<file path="config.mk">
export PLATFORM = ihp-sg13g2
export DESIGN_NAME = ulpi_tx_packet_flat
export DESIGN_NICKNAME = d
export VERILOG_FILES = /design/src/rtl/ulpi_tx_packet_if.sv /design/src/rtl/ulpi_tx_packet.sv /design/src/flat_wrapper.sv
export SDC_FILE = /design/constraint.sdc
export NUM_CORES = 1
export LEC_CHECK = 0
export BUFFER_PORTS_ARGS = -buffer_cell sg13g2_buf_2
export CAP_MARGIN = 25
export CORE_MARGIN = 24
export CORE_UTILIZATION = 56
export DETAILED_ROUTE_END_ITERATION = 12
export HOLD_SLACK_MARGIN = 0.06
export PLACE_DENSITY = 0.8
export SETUP_SLACK_MARGIN = 0.02
export SYNTH_ARGS = -nofsm -noshare
export SYNTH_HDL_FRONTEND = slang
export SYNTH_SLANG_ARGS = --single-unit
</file>
<file path="constraint.sdc">
create_clock -name CLKOUT -period 1.8 [get_ports CLKOUT]
set_input_delay 0.36 -clock CLKOUT [delete_from_list [all_inputs] [get_ports CLKOUT]]
set_output_delay 0.36 -clock CLKOUT [all_outputs]
set_load 0.1 [all_outputs]
</file>
<file path="src/rtl/ulpi_tx_packet_if.sv">
// ULPI link-side bus: the PHY drives DIR/NXT, and the link drives STP and the data byte with its tristate enable.
interface ulpi_tx_packet_if;
    logic       DIR;
    logic       NXT;
    logic       STP;
    logic [7:0] data_out;
    logic       data_oe;

    modport master (input DIR, NXT, output STP, data_out, data_oe);
    modport slave  (output DIR, NXT, input STP, data_out, data_oe);
endinterface

</file>
<file path="src/rtl/ulpi_tx_packet.sv">
// ULPI link transmitter: sends TXCMD, then the buffered payload, then CRC16, then STP.
// The PHY can take the bus back at any time, which drops the packet.
module ulpi_tx_packet (
    input  logic             CLKOUT,
    input  logic             RESET,
    ulpi_tx_packet_if.master ulpi,
    input  logic             buf_we,
    input  logic [5:0]       buf_addr,
    input  logic [7:0]       buf_wdata,
    input  logic             tx_start,
    input  logic [3:0]       tx_pid,
    input  logic [6:0]       tx_len,
    output logic             busy,
    output logic             done,
    output logic             abort
);

    typedef enum logic [2:0] {
        IDLE, ARM, TXCMD, DATA, CRC_LO, CRC_HI, STOP
    } state_t;

    state_t      state;
    state_t      state_nxt;
    logic [7:0]  mem [64];
    logic [3:0]  pid;
    logic [6:0]  len;
    logic [6:0]  idx;
    logic [15:0] crc;
    logic        dir_q;
    logic        is_data_pid;
    logic        on_bus;
    logic        last_byte;
    logic [7:0]  cur_byte;

    // CRC-16/USB: the reflected polynomial is applied LSB first, and the register is inverted only at output.
    function automatic logic [15:0] crc16_byte(input logic [15:0] c, input logic [7:0] d);
        logic [15:0] r;
        r = c ^ {8'h00, d};
        for (int i = 0; i < 8; i++)
            r = r[0] ? ((r >> 1) ^ 16'hA001) : (r >> 1);
        return r;
    endfunction

    assign is_data_pid = (pid == 4'h3) || (pid == 4'hB) || (pid == 4'h7) || (pid == 4'hF);
    assign on_bus      = state inside {TXCMD, DATA, CRC_LO, CRC_HI};
    assign last_byte   = (idx == len - 7'd1);
    assign cur_byte    = mem[idx[5:0]];

    // NOTE: the payload RAM has no reset, so it can map onto RAM primitives; every byte is written before it is sent.
    always_ff @(posedge CLKOUT) begin
        if (buf_we)
            mem[buf_addr] <= buf_wdata;
    end

    always_ff @(posedge CLKOUT or posedge RESET) begin
        if (RESET)
            state <= IDLE;
        else
            state <= state_nxt;
    end

    always_comb begin
        // NOTE: state_nxt gets a default first, so every path assigns it and no latch is inferred.
        state_nxt = state;
        unique case (state)
            IDLE:   if (tx_start) state_nxt = ARM;
            // The bus turnaround completes only after DIR has been low for two consecutive edges.
            ARM:    if (!ulpi.DIR && !dir_q) state_nxt = TXCMD;
            TXCMD: begin
                if (ulpi.DIR)
                    state_nxt = IDLE;
                else if (ulpi.NXT) begin
                    if (!is_data_pid)
                        state_nxt = STOP;
                    else if (len != 7'd0)
                        state_nxt = DATA;
                    else
                        state_nxt = CRC_LO;
                end
            end
            DATA: begin
                if (ulpi.DIR)
                    state_nxt = IDLE;
                else if (ulpi.NXT && last_byte)
                    state_nxt = CRC_LO;
            end
            CRC_LO: begin
                if (ulpi.DIR)
                    state_nxt = IDLE;
                else if (ulpi.NXT)
                    state_nxt = CRC_HI;
            end
            CRC_HI: begin
                if (ulpi.DIR)
                    state_nxt = IDLE;
                else if (ulpi.NXT)
                    state_nxt = STOP;
            end
            STOP:    state_nxt = IDLE;
            default: state_nxt = IDLE;
        endcase
    end

    // NOTE: sequential state uses non-blocking assignments, so every register sees pre-edge values.
    always_ff @(posedge CLKOUT or posedge RESET) begin
        if (RESET) begin
            pid   <= 4'h0;
            len   <= 7'd0;
            idx   <= 7'd0;
            crc   <= 16'hFFFF;
            dir_q <= 1'b1;
            done  <= 1'b0;
            abort <= 1'b0;
        end else begin
            dir_q <= ulpi.DIR;
            done  <= (state == STOP);
            abort <= on_bus && ulpi.DIR;
            if (state == IDLE && tx_start) begin
                pid <= tx_pid;
                len <= (tx_len > 7'd64) ? 7'd64 : tx_len;
                idx <= 7'd0;
                crc <= 16'hFFFF;
            end else if (state == DATA && !ulpi.DIR && ulpi.NXT) begin
                crc <= crc16_byte(crc, cur_byte);
                idx <= idx + 7'd1;
            end
        end
    end

    always_comb begin
        ulpi.STP      = 1'b0;
        ulpi.data_out = 8'h00;
        unique case (state)
            TXCMD:   ulpi.data_out = 8'h40 | {4'h0, pid};
            DATA:    ulpi.data_out = cur_byte;
            CRC_LO:  ulpi.data_out = ~crc[7:0];
            CRC_HI:  ulpi.data_out = ~crc[15:8];
            STOP:    ulpi.STP      = 1'b1;
            default: ulpi.data_out = 8'h00;
        endcase
        ulpi.data_oe = (on_bus || state == STOP) && !ulpi.DIR;
        busy         = (state != IDLE);
    end

endmodule

</file>
<file path="src/flat_wrapper.sv">
// flat-port wrapper written by rule: the top's interface ports become plain ports
module ulpi_tx_packet_flat 
  (CLKOUT, RESET, buf_we, buf_addr, buf_wdata, tx_start, tx_pid, tx_len, busy, done, abort, ulpi_DIR, ulpi_NXT, ulpi_STP, ulpi_data_out, ulpi_data_oe);
  ulpi_tx_packet_if ulpi_i ();
  input  logic CLKOUT;
  input  logic RESET;
  input  logic buf_we;
  input  logic [5:0] buf_addr;
  input  logic [7:0] buf_wdata;
  input  logic tx_start;
  input  logic [3:0] tx_pid;
  input  logic [6:0] tx_len;
  output logic busy;
  output logic done;
  output logic abort;
  input wire logic [$bits(ulpi_i.DIR)-1:0] ulpi_DIR;
  input wire logic [$bits(ulpi_i.NXT)-1:0] ulpi_NXT;
  output wire logic [$bits(ulpi_i.STP)-1:0] ulpi_STP;
  output wire logic [$bits(ulpi_i.data_out)-1:0] ulpi_data_out;
  output wire logic [$bits(ulpi_i.data_oe)-1:0] ulpi_data_oe;
  assign ulpi_i.DIR = ulpi_DIR;
  assign ulpi_i.NXT = ulpi_NXT;
  assign ulpi_STP = ulpi_i.STP;
  assign ulpi_data_out = ulpi_i.data_out;
  assign ulpi_data_oe = ulpi_i.data_oe;
  ulpi_tx_packet u_core (.CLKOUT(CLKOUT), .RESET(RESET), .ulpi(ulpi_i), .buf_we(buf_we), .buf_addr(buf_addr), .buf_wdata(buf_wdata), .tx_start(tx_start), .tx_pid(tx_pid), .tx_len(tx_len), .busy(busy), .done(done), .abort(abort));
endmodule
</file>
* Yosys cells after proc, flatten, opt, wreduce, memory -nomap -nowiden
Memory sizes are Yosys's and may differ from the RTL's.
Index checks and enable logic that the tools add are counted.
W data, S select, Z words.
** Storage, ports and cells
- Memories kept :: 1
- Word-level logic and storage cells :: 89
- Bits in writable memories :: 512
- Output and inout port bits :: 13
- Input port bits :: 31
- Flip-flop bits (word level) :: 40
** Operators by class
- Add/sub/neg operators :: 2
- Equal/unequal tests :: 17
- Magnitude comparators :: 1
- Mux-type cells :: 30
- Bitwise gates (word level) :: 11
- Reduce and logical (&&, ||, !) cells :: 19
** Memories
- u_core.mem :: depth 64, bits a word 8, read ports 1, clocked after memory_dff 0, wr ports 1, RTL line ulpi_tx_packet.sv:24 : logic [7:0] mem [64];
** Operator list (count)
- $mux W16 :: 10
- $mux W3 :: 12
- $pmux W8 S4 :: 1
- $not A2 Y3 :: 8
- $mux W7 :: 3
- $pmux W3 S6 :: 1
- $not A8 Y8 :: 2
- $xor A16 B8 Y16 :: 1
- $eq A3 B3 Y1 const B :: 3
- $ne A3 B3 Y1 const B :: 3
- $eq A4 B4 Y1 const B :: 2
- $add A7 B1 Y7 const B :: 1
- $eq A7 B7 Y1 :: 1
- $gt A7 B7 Y1 const B :: 1
- $logic_and A1 B1 Y1 :: 7
- $reduce_bool A7 Y1 :: 1
- $sub A7 B1 Y7 const B :: 1
- $eq A3 B2 Y1 const B :: 2
- $reduce_and A6 Y1 :: 1
- $eq A4 B2 Y1 const B :: 1
- $eq A4 B3 Y1 const B :: 1
- $logic_or A1 B1 Y1 :: 4
- $reduce_bool A4 Y1 :: 1
- $eq A3 B1 Y1 const B :: 1
- other kinds (8) :: 11

* Logic depth before layout (Yosys ltp)
Gate-level depths: netlist of run 1.
An unclocked memory read counts as a cell.
- Word-level depth :: 20
- Depth in mapped cells :: 14
- Mapped depth without buffers :: 10

* Worst setup path after synthesis of run 1
Ideal clock, no wire load.
- Path type :: register to output
- Start :: reg u_core.idx[1]
- End :: out ulpi_data_out[1]
- Slack :: -446 ps
- Required time :: 1440 ps
- Path buffers :: 4
- Arrival :: 1886 ps
- Cell stages (with the launch flop) :: 11
- Path through :: dfrbpq_1 > buf_16 > buf_8 > buf_4 > mux4_1 > mux4_1 > nand2b_1 > a22oi_1 > buf_1 > a21oi_1 > o21ai_1
** On the way
- Cells in the longest elaborated chain, start to end :: 2
** Ends and longest elaborated chain
- from (decl) :: RTL line ulpi_tx_packet.sv:27 : logic [6:0] idx;
- from (signal assigned) :: RTL line ulpi_tx_packet.sv:125 : idx <= idx + 7'd1;
- $mem_v2 Z64 W8
- $pmux W8 S4 :: RTL line ulpi_tx_packet.sv:133 : unique case (state)
- to (decl) :: RTL line flat_wrapper.sv:19 : output wire logic [$bits(ulpi_i.data_out)-1:0] ulpi_data_out;
Every way passes these cells.

* Worst setup path after layout of run 1
Same ends and word-level chain as after synthesis.

==> results by stage, run 1 <==
Pwr:
- The internal power is between 30 and 40 mW.
- The switching power share of the total is between 10% and 20%.
- The areal power density over the cells is 622 mW/mm².
- The total net switching power is 7.06 mW.
- The power share of the combinational group is around 16%.
- The worst IR drop on VDD is roughly 11000 µV.
- Per report_power, the sequential group accounts for between 50 and 60% of the total.
- The clock network fraction of total power is 31.0%.
- The total power is 37.4 mW.
- In this run the static leakage power is about 2100 nW.

Global routing:
- The pin count of the biggest net entering global routing is 17.
- The first global-routing pass estimated 145000 µm of wire.
- The number of global-route vias before repair is about 19000.
- The sum of overflow across all layers after global routing is 0.
- The global-route usage over all layers is between 10 and 15%.
- The initial antenna violation count was 0.

Synthesis:
- The top cell type by area accounts for 55.6% of the synthesized area.
- For this run, the number of Yosys warnings is 1.
- Of the synthesized area, sequential elements account for between 50% and 60%.
- The top cell type by total area after synthesis is sg13g2_dfrbpq_1.
- The netlist uses 35 different library cells.
- The cell count after synthesis is between 1500 and 2000.
- After synthesis the netlist holds a flip-flop and latch count of 552.
- Yosys attributes the largest share of cell area to sg13g2_dfrbpq_1 56%, sg13g2_mux2_1 22%, sg13g2_mux4_1 9.3%.
- The average footprint of a synthesized cell is ~26 µm².
- The total standard cell area after synthesis is 0.0486 mm².

Routing:
- The detail route stage leaves a number of antenna-violating nets equal to 0.
- The number of DRC violations after detailed-routing iteration 0 is about 910.
- Summed over all layers, the routed wires come to between 90000 and 100000 µm.
- Dividing the detail-routed via count by the number of cells gives around 6.2.
- Detailed routing inserted a total of 17500 vias.
- The remaining design rule violation count is 0.
- The first-pass iteration count of the detailed router is 5.
- Dividing the detail-routed wire length by the instance count gives between 30 and 40 µm.

STA:
- The fmax is between 400 and 500 MHz.
- At the pin with the least slew margin, the transition time is between 400 and 500 ps.
- Setup repair after global routing could not meet its margin everywhere.
- The number of hold violations in the final report came to 0.
- The number of max-fanout violations in the final report is 1.
- The post-route fraction of the period consumed by the critical path is 137%.
- The worst pin sits at a relative slew slack of between 80% and 90%.
- Setup violations remaining at the end of the flow were counted as 19.
- The routed design could run at a clock period as short as approximately 2500 ps.
- The worst hold margin is 215 ps.
- The worst-case clock skew is approximately 7.6 ps.
- The max-slew violation count was 0.
- The post-route worst setup slack is -671 ps.

Critical path:
- For the worst flop-to-flop path, the logic depth is 14.
- The total number of cells along the worst setup path is 11.
- The worst setup path is launched from a register.
- The source of the critical timing path is u_core.idx[1].
- The endpoint class of the critical path is an output port.
- The end point of the critical path is ulpi_data_out[1].
- The largest single stage delay on the critical path is about 230 ps.
- The buffer and inverter count on the worst path is 5.
- The cell with the biggest individual delay on the critical path is sg13g2_dfrbpq_2.
- The setup path with the least slack is of type register to output port.
- Along the worst path, the maximum fanout reaches 8.
- The required time of the worst setup path is approximately 1400 ps.
- The beginning of the worst register-to-register path is u_core.idx[1].
- The worst register-to-register path ends at u_core.crc[15].
- The setup slack of the most critical reg-to-reg path is -610 ps.
- At the worst endpoint, the arrival time is ~2100 ps.
- The critical path goes through buf_4, buf_8, buf_4, mux2_1, mux4_1, a221oi_1, a22oi_1, buf_8, a21oi_2, o21ai_1, buf_16.
- In this design, the largest share of critical-path delay is due to buffers and inverters.

Status:
- The final reports fail on max-fanout violations, negative setup slack.
- The flow ran to the end, but the final reports show violations.

Worst hold path:
- The startpoint of the lowest-slack hold path is tx_len[1].
- The path class of the lowest-slack min-delay path is input pin to register.

Final layout:
- In the layout the commonest cells are 592 x sg13g2_mux2_1, 548 x sg13g2_dfrbpq_1, 512 x sg13g2_tiehi.
- From synthesis to final layout, the design area changed by 23.8%.
- The fraction of layout cells with a size suffix above 1 is 12.7%.
- The most common library cell in the layout ignoring fill and taps is sg13g2_mux2_1.
- The utilization after layout is ~70%.
- The number of antenna diodes is 0.
- The net count of the finished layout is ~2800.

Place:
- The number of input and output port buffers inserted is 43.
- Detailed placement ended at an HPWL of slightly above 70000 µm.
- Routability-driven placement finished with a final weighted congestion of ~0.5.

Floorplanning:
- In this run the core area contains 77 standard-cell rows.
- The area inside the core boundary is between 0.08 and 0.09 mm².
- The total I/O pin count is 44.
- The width of the die is between 300 and 400 µm.
- From bottom edge to top edge, the die measures 343 µm.
- The number of well taps is 0.
- For this configuration, the core starts out at a cell density of about 57%.
- The full die area is ~0.12 mm².

Clock network:
- No sink is reached through more buffers than the 3 on the longest clock path.
- After clock tree synthesis, the clock-pin slew on the worst setup and hold paths is 20 ps.
- CTS built an H-tree with a depth of 4.
- The CTS tree is built.
- The total CTS buffers is between 80 and 90.
- The hold buffer count at cts is 0.
- The clock root buffer master is sg13g2_buf_16.
- The tree built by TritonCTS fans out to about 550 sinks.
- At the later pin of the worst-skew pair, clock insertion delay measures 330 ps.

Run:
- Across the run, the number of max-cap violations was 0.
-- worst min-delay path by stage --
stage                     end  slack, ps  depth (start not counted)
2_1_floorplan   u_core.crc[9]        270                          2
3_3_place_gp   u_core.crc[13]        290                          2
3_5_place_dp   u_core.crc[13]        300                          2
4_1_cts         u_core.len[1]        130                          3
5_1_grt         u_core.len[1]        160                          3
6_report        u_core.len[1]        210                          3
-- flip-flops by register name (all words and copies together) (netlist names) --
signal / flops
u_core.abort: 1
u_core.crc: 16
u_core.dir_q: 1
u_core.done: 1
u_core.idx: 7
u_core.len: 7
u_core.mem: 512
u_core.pid: 4
u_core.state: 3
-- layout make-up --
type / instances / area [µm²]
clock buffer: 97 / 4400
fill: 3377 / 25500
inverter: 18 / 112
multi-input combinational: 1113 / 19200
sequential: 552 / 27000
tie: 512 / 3720
timing repair buffer: 517 / 5710
-- routing by layer --
layer	track usage (%)	wire length [µm]	share of wire, %	vias to the layer above
Metal2	26.1	51300	52	8354
Metal4	0.593	3720	3.8	10
Metal3	17.4	43500	44	464
Metal1	-	-	-	8678
Metal5	0	79	0.080	-
-- timing repair --
action / CTS / global route
gates resized for setup: 35 / 47
setup buffers: 21 / 18
pin swaps: 18 / 29
setup endpoints to repair: 25 / 21
-- through the flow --
step | setup slack (ps) | instances | setup TNS (ps) | cell area, µm²
floorplan | -383 | 2414 | -1640 | 52600
global placement | -438 | 2682 | -4860 | 55000
detailed placement | -987 | 2684 | -14950 | 55000
CTS | -719 | 2801 | -9300 | 59800
global route | -788 | 2809 | -11110 | 60200
finish | -671 | 2809 | -8650 | 60200
-- worst reg2reg max path, delay by kind of cell (launching register included) --
kind | cells | stage delay [ps]
AO/OA/AOI/OAI | 2 | 350
multiplexers | 3 | 710
buffers and inverters | 5 | 510
flip-flops | 1 | 230
XOR/XNOR | 4 | 450
-- cells by family (layout without fill, tap and decap cells) --
logic type / Yosys count / count (layout) / synth area share [%]
mux: 715 / 715 / 31.6
simple gates: 266 / 266 / 4.63
compound gates: 90 / 90 / 1.79
xor+xnor: 42 / 42 / 1.25
flops: 552 / 552 / 55.6
buf+inv: 237 / 632 / 5.11
other cells: 1 / 512 / 0.0149
-- power groups by stage --
stage / Clock [mW] / Sequential [mW] / Combinational, mW
floorplan: 0 / 19.5 / 4.32
detailed placement: 0 / 19.8 / 5.68
finish: 11.6 / 19.7 / 6.12
CTS: 11.6 / 19.7 / 5.91
global route: 12.0 / 19.8 / 6.49
global placement: 0 / 19.7 / 5.58
-- Yosys cell counts (all sizes together) --
cell type,instances
buf,219
and2,5
inv,18
and4,1
o21ai,40
nand2b,31
nand3,20
mux4,119
nor2,96
nand2,50
nand4,10
nor2b,16
nor4,9
a21oi,23
and3,1
xor2,17
xnor2,25
nand3b,5
nor3,16
or2,4
a22oi,25
a21o,1
a221oi,1
dfrbpq,552
tiehi,1
or4,2
mux2,596
Note: power is estimated with default switching activity, not from simulation.
==> inputs of run 2 (changes only) <==
Settings changed: PLACE_DENSITY 0.8 to 0.87.
==> results by stage, run 2 (same netlist as run 1, synthesis figures left out) <==
Clock network:
- The hold buffer count at cts is 0.
- The clock tree synthesis step divided the H-tree into 4 levels.
- The maximum root-to-sink buffer count is 3.
- The tree is rooted in a sg13g2_buf_16.
- Clock-pin slew was measured on the worst setup and hold paths at about 30 ps.
- The total CTS buffers is 86.
- The CTS tree is built.
- The CTS sink count is between 500 and 600.
- The clock reaches the later pin of the worst-skew pair after ~330 ps.

Routing:
- The total routed wire length on the Metal2 layer is 57700 µm.
- In the routed design, unresolved DRC markers number 0.
- The overall via count from detail_route is around 19000.
- In the detailed route, the total length drawn on Metal3 is approximately 45000 µm.
- Once detail routing completed, the nets flagged for antenna violations numbered 0.
- The Metal4 layer wire length in the routed design is between 9000 and 10000 µm.
- After detailed routing, the number of vias per cell comes to 6.83.
- The first TritonRoute pass finished after 4 iterations.
- The final layout contains routed wiring with a total length of between 100000 and 150000 µm.
- The routed length per instance is roughly 40 µm.
- The first routing iteration left between 1500 and 2000 violations.

STA:
- Hold is met by 223 ps.
- The number of max-fanout violations in the final report is 1.
- Setup repair after global routing could not meet its margin everywhere.
- Between clock sinks in the finished design, the worst skew comes to ~8.9 ps.
- Adding up every negative setup slack in the final design gives -10350 ps.
- The post-route fraction of the period consumed by the critical path is 142%.
- The setup-violating endpoint count in the final report is 19.
- For the finished layout, the period the worst path requires is about 2500 ps.
- The max-slew violation count is 0.
- In this run the tightest slew margin relative to its limit is between 80 and 90%.
- The number of hold violations in the final report was 0.
- The fmax is just under 400 MHz.
- At the pin with the least slew margin, the transition time is ~440 ps.
- In the post-route analysis, the smallest setup slack over all paths is -748 ps.

Status:
- The run finished, with violations left.
- The final reports fail on max-fanout violations, negative setup slack.

Worst hold path:
- The startpoint of the lowest-slack hold path is tx_len[4].
- The path class of the lowest-slack min-delay path is input pin to register.

Global routing:
- The first global-routing pass estimated around 160000 µm of wire.
- The Metal2 usage in global routing is 30.2%.
- The pin count of the biggest net entering global routing is 17.
- The busiest layer in global routing is Metal2.
- The sum of overflow across all layers after global routing is 0.
- Across every metal layer, demand over resource in global routing totals 11.7%.
- The number of global-route vias before repair is 18900.
- The Metal4 routing resource usage after global routing is 0.889%.
- The initial antenna violation count came to 1.
- The global-route track usage on Metal3 is between 10% and 20%.

Final layout:
- The top cell types in the final layout, fill and taps aside, are 594 x sg13g2_mux2_1, 547 x sg13g2_dfrbpq_1, 512 x sg13g2_tiehi.
- After routing the design area is about 0.06 mm².
- Cells with a size suffix above 1 make up a little over an eighth of the layout.
- The largest registers in the layout are u_core.mem: 512 flops, u_core.crc: 16 flops.
- The number of non-filler instances in the completed layout is about 2800.
- Leaving out fill and tap cells, the most frequent cell in the layout is sg13g2_mux2_1.
- The repair_antennas step left the layout with diodes totalling 0.
- The utilization after layout is a little over two thirds.
- u_core.mem holds more flip-flops than any other register.
- The area growth from synthesis to layout is 24.6%.
- The flip-flop count of the largest register after layout is just over 500.
- The final layout contains between 2000 and 3000 nets.

Place:
- The HPWL reported at the end of detailed placement is 72000 µm.
- The final RePlAce weighted congestion is 0.494.
- The minimum setup slack after placement is -512 ps.
- During placement, the flow inserted port buffers numbering 43.
- After detailed placement, the design holds a cell count of about 2700.
- The placed instances occupy a cell area of ~0.055 mm².

Pwr:
- The leakage power total is ~2200 nW.
- The worst-case IR drop observed on VDD is between 10000 and 15000 µV.
- The areal power density over the cells is 626 mW/mm².
- Summing internal, switching and leakage power gives 37.9 mW.

Critical path:
- The kind of start point of the critical path is a register.
- The top fanout value on the critical path is 7.
- STA puts the critical path data required time at 1980 ps.
- The endpoint class of the critical path is a register.
- The worst setup path is of the register to register kind.
- The beginning of the worst register-to-register path is u_core.idx[0].
- At the worst endpoint, the arrival time is between 2000 and 3000 ps.
- The source of the critical timing path is u_core.idx[0].

Floorplanning:
- The area inside the core boundary is ~0.086 mm².
- The floorplan step set the die height to between 300 and 400 µm.
- Pin placement for this block handled 44 I/O pins.
- The initial utilization of the core area, before any placement, comes to a little under three fifths.
- The number of well taps is 0.
- The width of the die is about 340 µm.
- The full die area is 0.117 mm².
- The floorplan has 77 rows.

Run:
- The tool flagged a number of max-cap violations equal to 0.
run 2: cell types whose count changed in the layout (fill, tap and decap cells not counted), moves of 6 or more:
cell / delta
sg13g2_buf_1: -10
sg13g2_buf_16: +8
sg13g2_buf_2: +6
sg13g2_buf_4: -6
run 2: critical path, cell delays in order (launching register included):
cell and delay, ps:
sg13g2_dfrbpq_2 270, sg13g2_buf_16 130, sg13g2_buf_8 80, sg13g2_buf_8 80
sg13g2_buf_1 110, sg13g2_mux4_1 150, sg13g2_mux4_1 220, sg13g2_mux2_1 170
sg13g2_mux2_2 180, sg13g2_buf_1 90, sg13g2_buf_1 90, sg13g2_xnor2_1 140
sg13g2_xnor2_1 160, sg13g2_xor2_1 230, sg13g2_xnor2_1 150, sg13g2_o21ai_1 140
run 2: routing by layer:
metal	part of all wire, %	up-vias
Metal1	-	8702
Metal2	51	9344
Metal3	40	1120
Metal4	8.4	27
Metal5	0.19	-
run 2: layout make-up:
cell class	instances	area (µm²)
Clock buffer	97	4400
Fill cell	3068	25100
Inverter	18	114
Multi-Input combinational cell	1113	19300
Sequential cell	552	27100
Tie cell	512	3720
Timing Repair Buffer	518	6040
run 2: report_power, final:
part	internal (mW)	switching, mW
Combinational	3.66	2.77
Sequential	19.0	0.830
Clock	7.82	3.88
Total	30.4	7.47
run 2: final timing paths:
| kind | end | slack [ps] | cells after the start |
|---|---|---|---|
| min | u_core.len[4] | 220 | 3 |
| min reg2reg | u_core.mem[35][0] | 310 | 1 |
| min in group asynchronous | u_core.len[0] | 410 | 2 |
| max reg2reg | u_core.crc[0] | -750 | 15 |
| max | u_core.crc[0] | -750 | 15 |
| max in group asynchronous | u_core.pid[1] | 960 | 4 |
run 2: timing repair:
| action | in CTS | in global routing |
|---|---|---|
| setup buffers | 42 | 33 |
| pin swaps | 28 | 41 |
| gates cloned | 0 | 0 |
| setup endpoints to repair | 22 | 23 |
| gates resized for setup | 65 | 60 |
==> inputs of run 3 (changes only) <==
Settings changed: BUFFER_PORTS_ARGS -buffer_cell sg13g2_buf_2 to -buffer_cell sg13g2_buf_1, REMOVE_ABC_BUFFERS set to 1.
==> results by stage, run 3 (same netlist as run 1, synthesis figures left out) <==
Place:
- Port buffering added 43 buffers.
- The area of placed instances is ~0.055 mm².
- At the end of routability-driven placement, the weighted congestion stood at approximately 0.51.
- After legalization and detailed placement, the total HPWL measured 72000 µm.

Final layout:
- The count of fill cells added during filler insertion is 3078.
- The flip-flop count of the largest register after layout is about 510.
- The largest registers in the layout are u_core.mem: 512 flops, u_core.crc: 16 flops.
- The register bank with the most flops is u_core.mem.
- The area growth from synthesis to layout is 25.0%.
- Leaving out fill and tap cells, the most frequent cells in the layout are 593 x sg13g2_mux2_1, 548 x sg13g2_dfrbpq_1, 512 x sg13g2_tiehi.
- At the end of the flow, the number of nets in the layout was ~2900.
- The number of antenna diodes is 0.
- The library cell used most frequently in the layout, excluding fill and tap cells, is sg13g2_mux2_1.
- Of the cells placed in the final design, the portion with a size suffix greater than 1 is ~12%.
- Summing all non-filler instances in the final layout gives an area of between 0.06 and 0.07 mm².

Routing:
- The routed length on Metal3 is 46800 µm.
- The first TritonRoute pass finished after 5 iterations.
- The remaining design rule violation count is 0.
- The overall routed net length is roughly 110000 µm.
- The number of DRC violations after detailed-routing iteration 0 is roughly 1400.
- The overall via count from detail_route is 19400.
- The Metal4 layer wire length in the routed design is between 9000 and 10000 µm.
- After detailed routing, the wire length on Metal2 is 58300 µm.
- The number of antenna-violating nets in the routed design is 0.
- In the routed layout, each cell is associated on average with a via count of ~6.8.
- Dividing the detail-routed wire length by the instance count gives around 40 µm.

Status:
- The run finished, with violations left.
- The checks that failed: max-fanout violations, negative setup slack.

Global routing:
- The number of global-route vias before repair is between 15000 and 20000.
- The initial antenna violation count is 0.
- The wire length of the first global-routing pass is 160000 µm.
- Global routing used 12.0% of the available tracks.
- The sum of overflow across all layers after global routing is 0.
- The pin count of the biggest net entering global routing is 17.

Pwr:
- The internal power is just over 30 mW.
- In this run the static leakage power is 2140 nW.
- The clock network fraction of total power is 30.8%.
- The power share of the combinational group is about 17%.
- Of the total power, the share spent switching nets is 19.9%.
- The total net switching power is ~7.6 mW.
- The worst-case IR drop observed on VDD is around 8600 µV.
- The sequential power share is about half.
- The areal power density over the cells is roughly 630 mW/mm².

Floorplanning:
- The total I/O pin count is 44.
- The initial utilization of the core area, before any placement, comes to a little under three fifths.
- The overall die height is 343 µm.
- The area inside the core boundary is 0.0856 mm².
- The number of well taps is 0.
- The width of the die is 343 µm.
- The full die area is 0.117 mm².
- The number of rows in the core area is just under 80.

STA:
- Clock skew on the completed layout was measured at 9.04 ps.
- The post-route worst setup slack is -731 ps.
- Derived from the worst setup path, the maximum achievable clock frequency is ~400 MHz.
- Counting I/O delays and the setup requirement, the final critical path takes ~2500 ps.
- The worst max-slew margin expressed relative to the limit is between 80 and 90%.
- The post-route fraction of the period consumed by the critical path is 141%.
- The setup-violating endpoint count in the final report is 20.
- The worst hold margin is between 200 and 250 ps.
- The number of hold violations in the final report is 0.
- The number of max-fanout violations in the final report is 1.
- The transition at the pin with the smallest max-transition slack is approximately 430 ps.
- Setup repair after global routing could not meet its margin everywhere.
- The max-slew violation count came to 0.

Critical path:
- In this run the worst path has a maximum fanout of 5.
- The number of buffers and inverters on the critical path is 9.
- The signal arrival time at the worst endpoint is between 2000 and 3000 ps.
- By startpoint and endpoint, the worst setup path is classified as register to register.
- The endpoint class of the critical path is a register.
- The required time of the worst setup path is approximately 2000 ps.
- The count of cells along the worst register-to-register path is 19.
- The kind of start point of the critical path is a register.
- The beginning of the worst register-to-register path is u_core.idx[0].
- The total number of cells along the worst setup path is 19.
- Tracing the worst setup path back leads to its startpoint at u_core.idx[0].
- The cell with the biggest individual delay on the critical path is sg13g2_mux4_1.
- The most critical setup path has its endpoint at u_core.crc[15].
- Traced cell by cell, the critical path runs through buf_8, buf_16, buf_16, buf_16, buf_1, buf_8, mux4_1, a22oi_1, and4_1, a21oi_2, o21ai_1, buf_1, buf_1, xnor2_1, xor2_1, buf_2, xnor2_1, xnor2_1, o21ai_1.
- On the worst path, the slowest cell contributes a delay of 290 ps.
- In this run the critical register-to-register path is captured at u_core.crc[15].
- The setup check on the worst reg-to-reg path leaves a slack of -730 ps.
- In this design, the largest share of critical-path delay is due to buffers and inverters.

Run:
- Across the run, the number of max-cap violations was 0.

Clock network:
- The clock drives around 550 sinks.
- In this run the number of H-tree levels came out at 4.
- The clock root buffer master is sg13g2_buf_16.
- The clock passes through at most 3 buffers.
- For the worst-skew pair, the clock arrives at the later sink with an insertion delay of between 300 and 400 ps.
- The CTS tree is built.
- After clock tree synthesis, the flow added hold-fix buffers numbering 0.
- Clock-pin slew was measured on the worst setup and hold paths at 20 ps.
- The total CTS buffers is 86.

Worst hold path:
- The min-delay analysis places its worst path in the category input pin to register.
-- run 3: changes by cell type in the layout (fill, tap and decap cells not counted), moves of 2 or more --
cell | before | now
sg13g2_buf_1 | 279 | 321
sg13g2_nand2b_1 | 29 | 31
sg13g2_a21oi_1 | 9 | 12
sg13g2_nand2b_2 | 2 | 0
sg13g2_buf_2 | 137 | 100
sg13g2_a21oi_2 | 14 | 11
sg13g2_nor2_2 | 2 | 4
sg13g2_buf_16 | 123 | 120
sg13g2_buf_8 | 54 | 67
sg13g2_buf_4 | 22 | 27
sg13g2_nor2_1 | 94 | 92
-- run 3: through the flow --
stage	setup TNS, ps	instances	power, mW	utilization (%)	setup WS, ps
6_report	-10260	2830	38.2	71.0	-731
5_1_grt	-13040	2830	39.0	71.0	-879
4_1_cts	-8610	2805	37.5	70.4	-655
3_5_place_dp	-7020	2669	25.3	63.8	-561
3_3_place_gp	-6410	2669	25.0	63.8	-545
2_1_floorplan	-56700	2195	23.9	-	-2660
-- run 3: routing by layer --
layer   track usage (%)  share of wire (%)  vias to the layer above
Metal1                -                  -                     8724
Metal2             30.4                 51                     9525
Metal3             18.1                 41                     1086
Metal4            0.781                7.9                       31
Metal5                0               0.20                        -
-- run 3: area by class of cell --
cell class,instances,area (µm²),share of cell area (%)
multi-input combinational,1113,19200,31.6
timing repair buffer,538,6250,10.3
tie,512,3720,6.11
sequential,552,27000,44.5
inverter,18,134,0.221
clock buffer,97,4400,7.24
-- run 3: worst min path at each step --
stage / from / to / slack, ps / cells after the start
after floorplan: u_core.crc[9] / u_core.crc[9] / 270 / 2
after global placement: u_core.crc[11] / u_core.crc[11] / 280 / 2
after detailed placement: u_core.crc[13] / u_core.crc[13] / 300 / 2
after CTS: tx_len[4] / u_core.len[4] / 170 / 3
after global routing: tx_len[4] / u_core.len[4] / 170 / 3
final: tx_len[3] / u_core.len[3] / 220 / 3
-- run 3: what timing repair did --
action,4_1_cts,5_1_grt
resized for setup,97,39
setup buffers,39,30
pin swaps,30,37
setup endpoints to repair,22,23
-- run 3: power by group through the flow --
| stage | Combinational, mW | Sequential (mW) | Clock [mW] |
|---|---|---|---|
| floorplan | 4.10 | 19.8 | 0 |
| global placement | 5.32 | 19.7 | 0 |
| detailed placement | 5.46 | 19.8 | 0 |
| CTS | 6.14 | 19.7 | 11.6 |
| global route | 6.96 | 19.9 | 12.1 |
| finish | 6.64 | 19.8 | 11.7 |
-- run 3: tightest hold or removal path, stage by stage --
cell and delay (ps):
sg13g2_buf_1 50, sg13g2_nand2b_1 40, sg13g2_o21ai_1 50
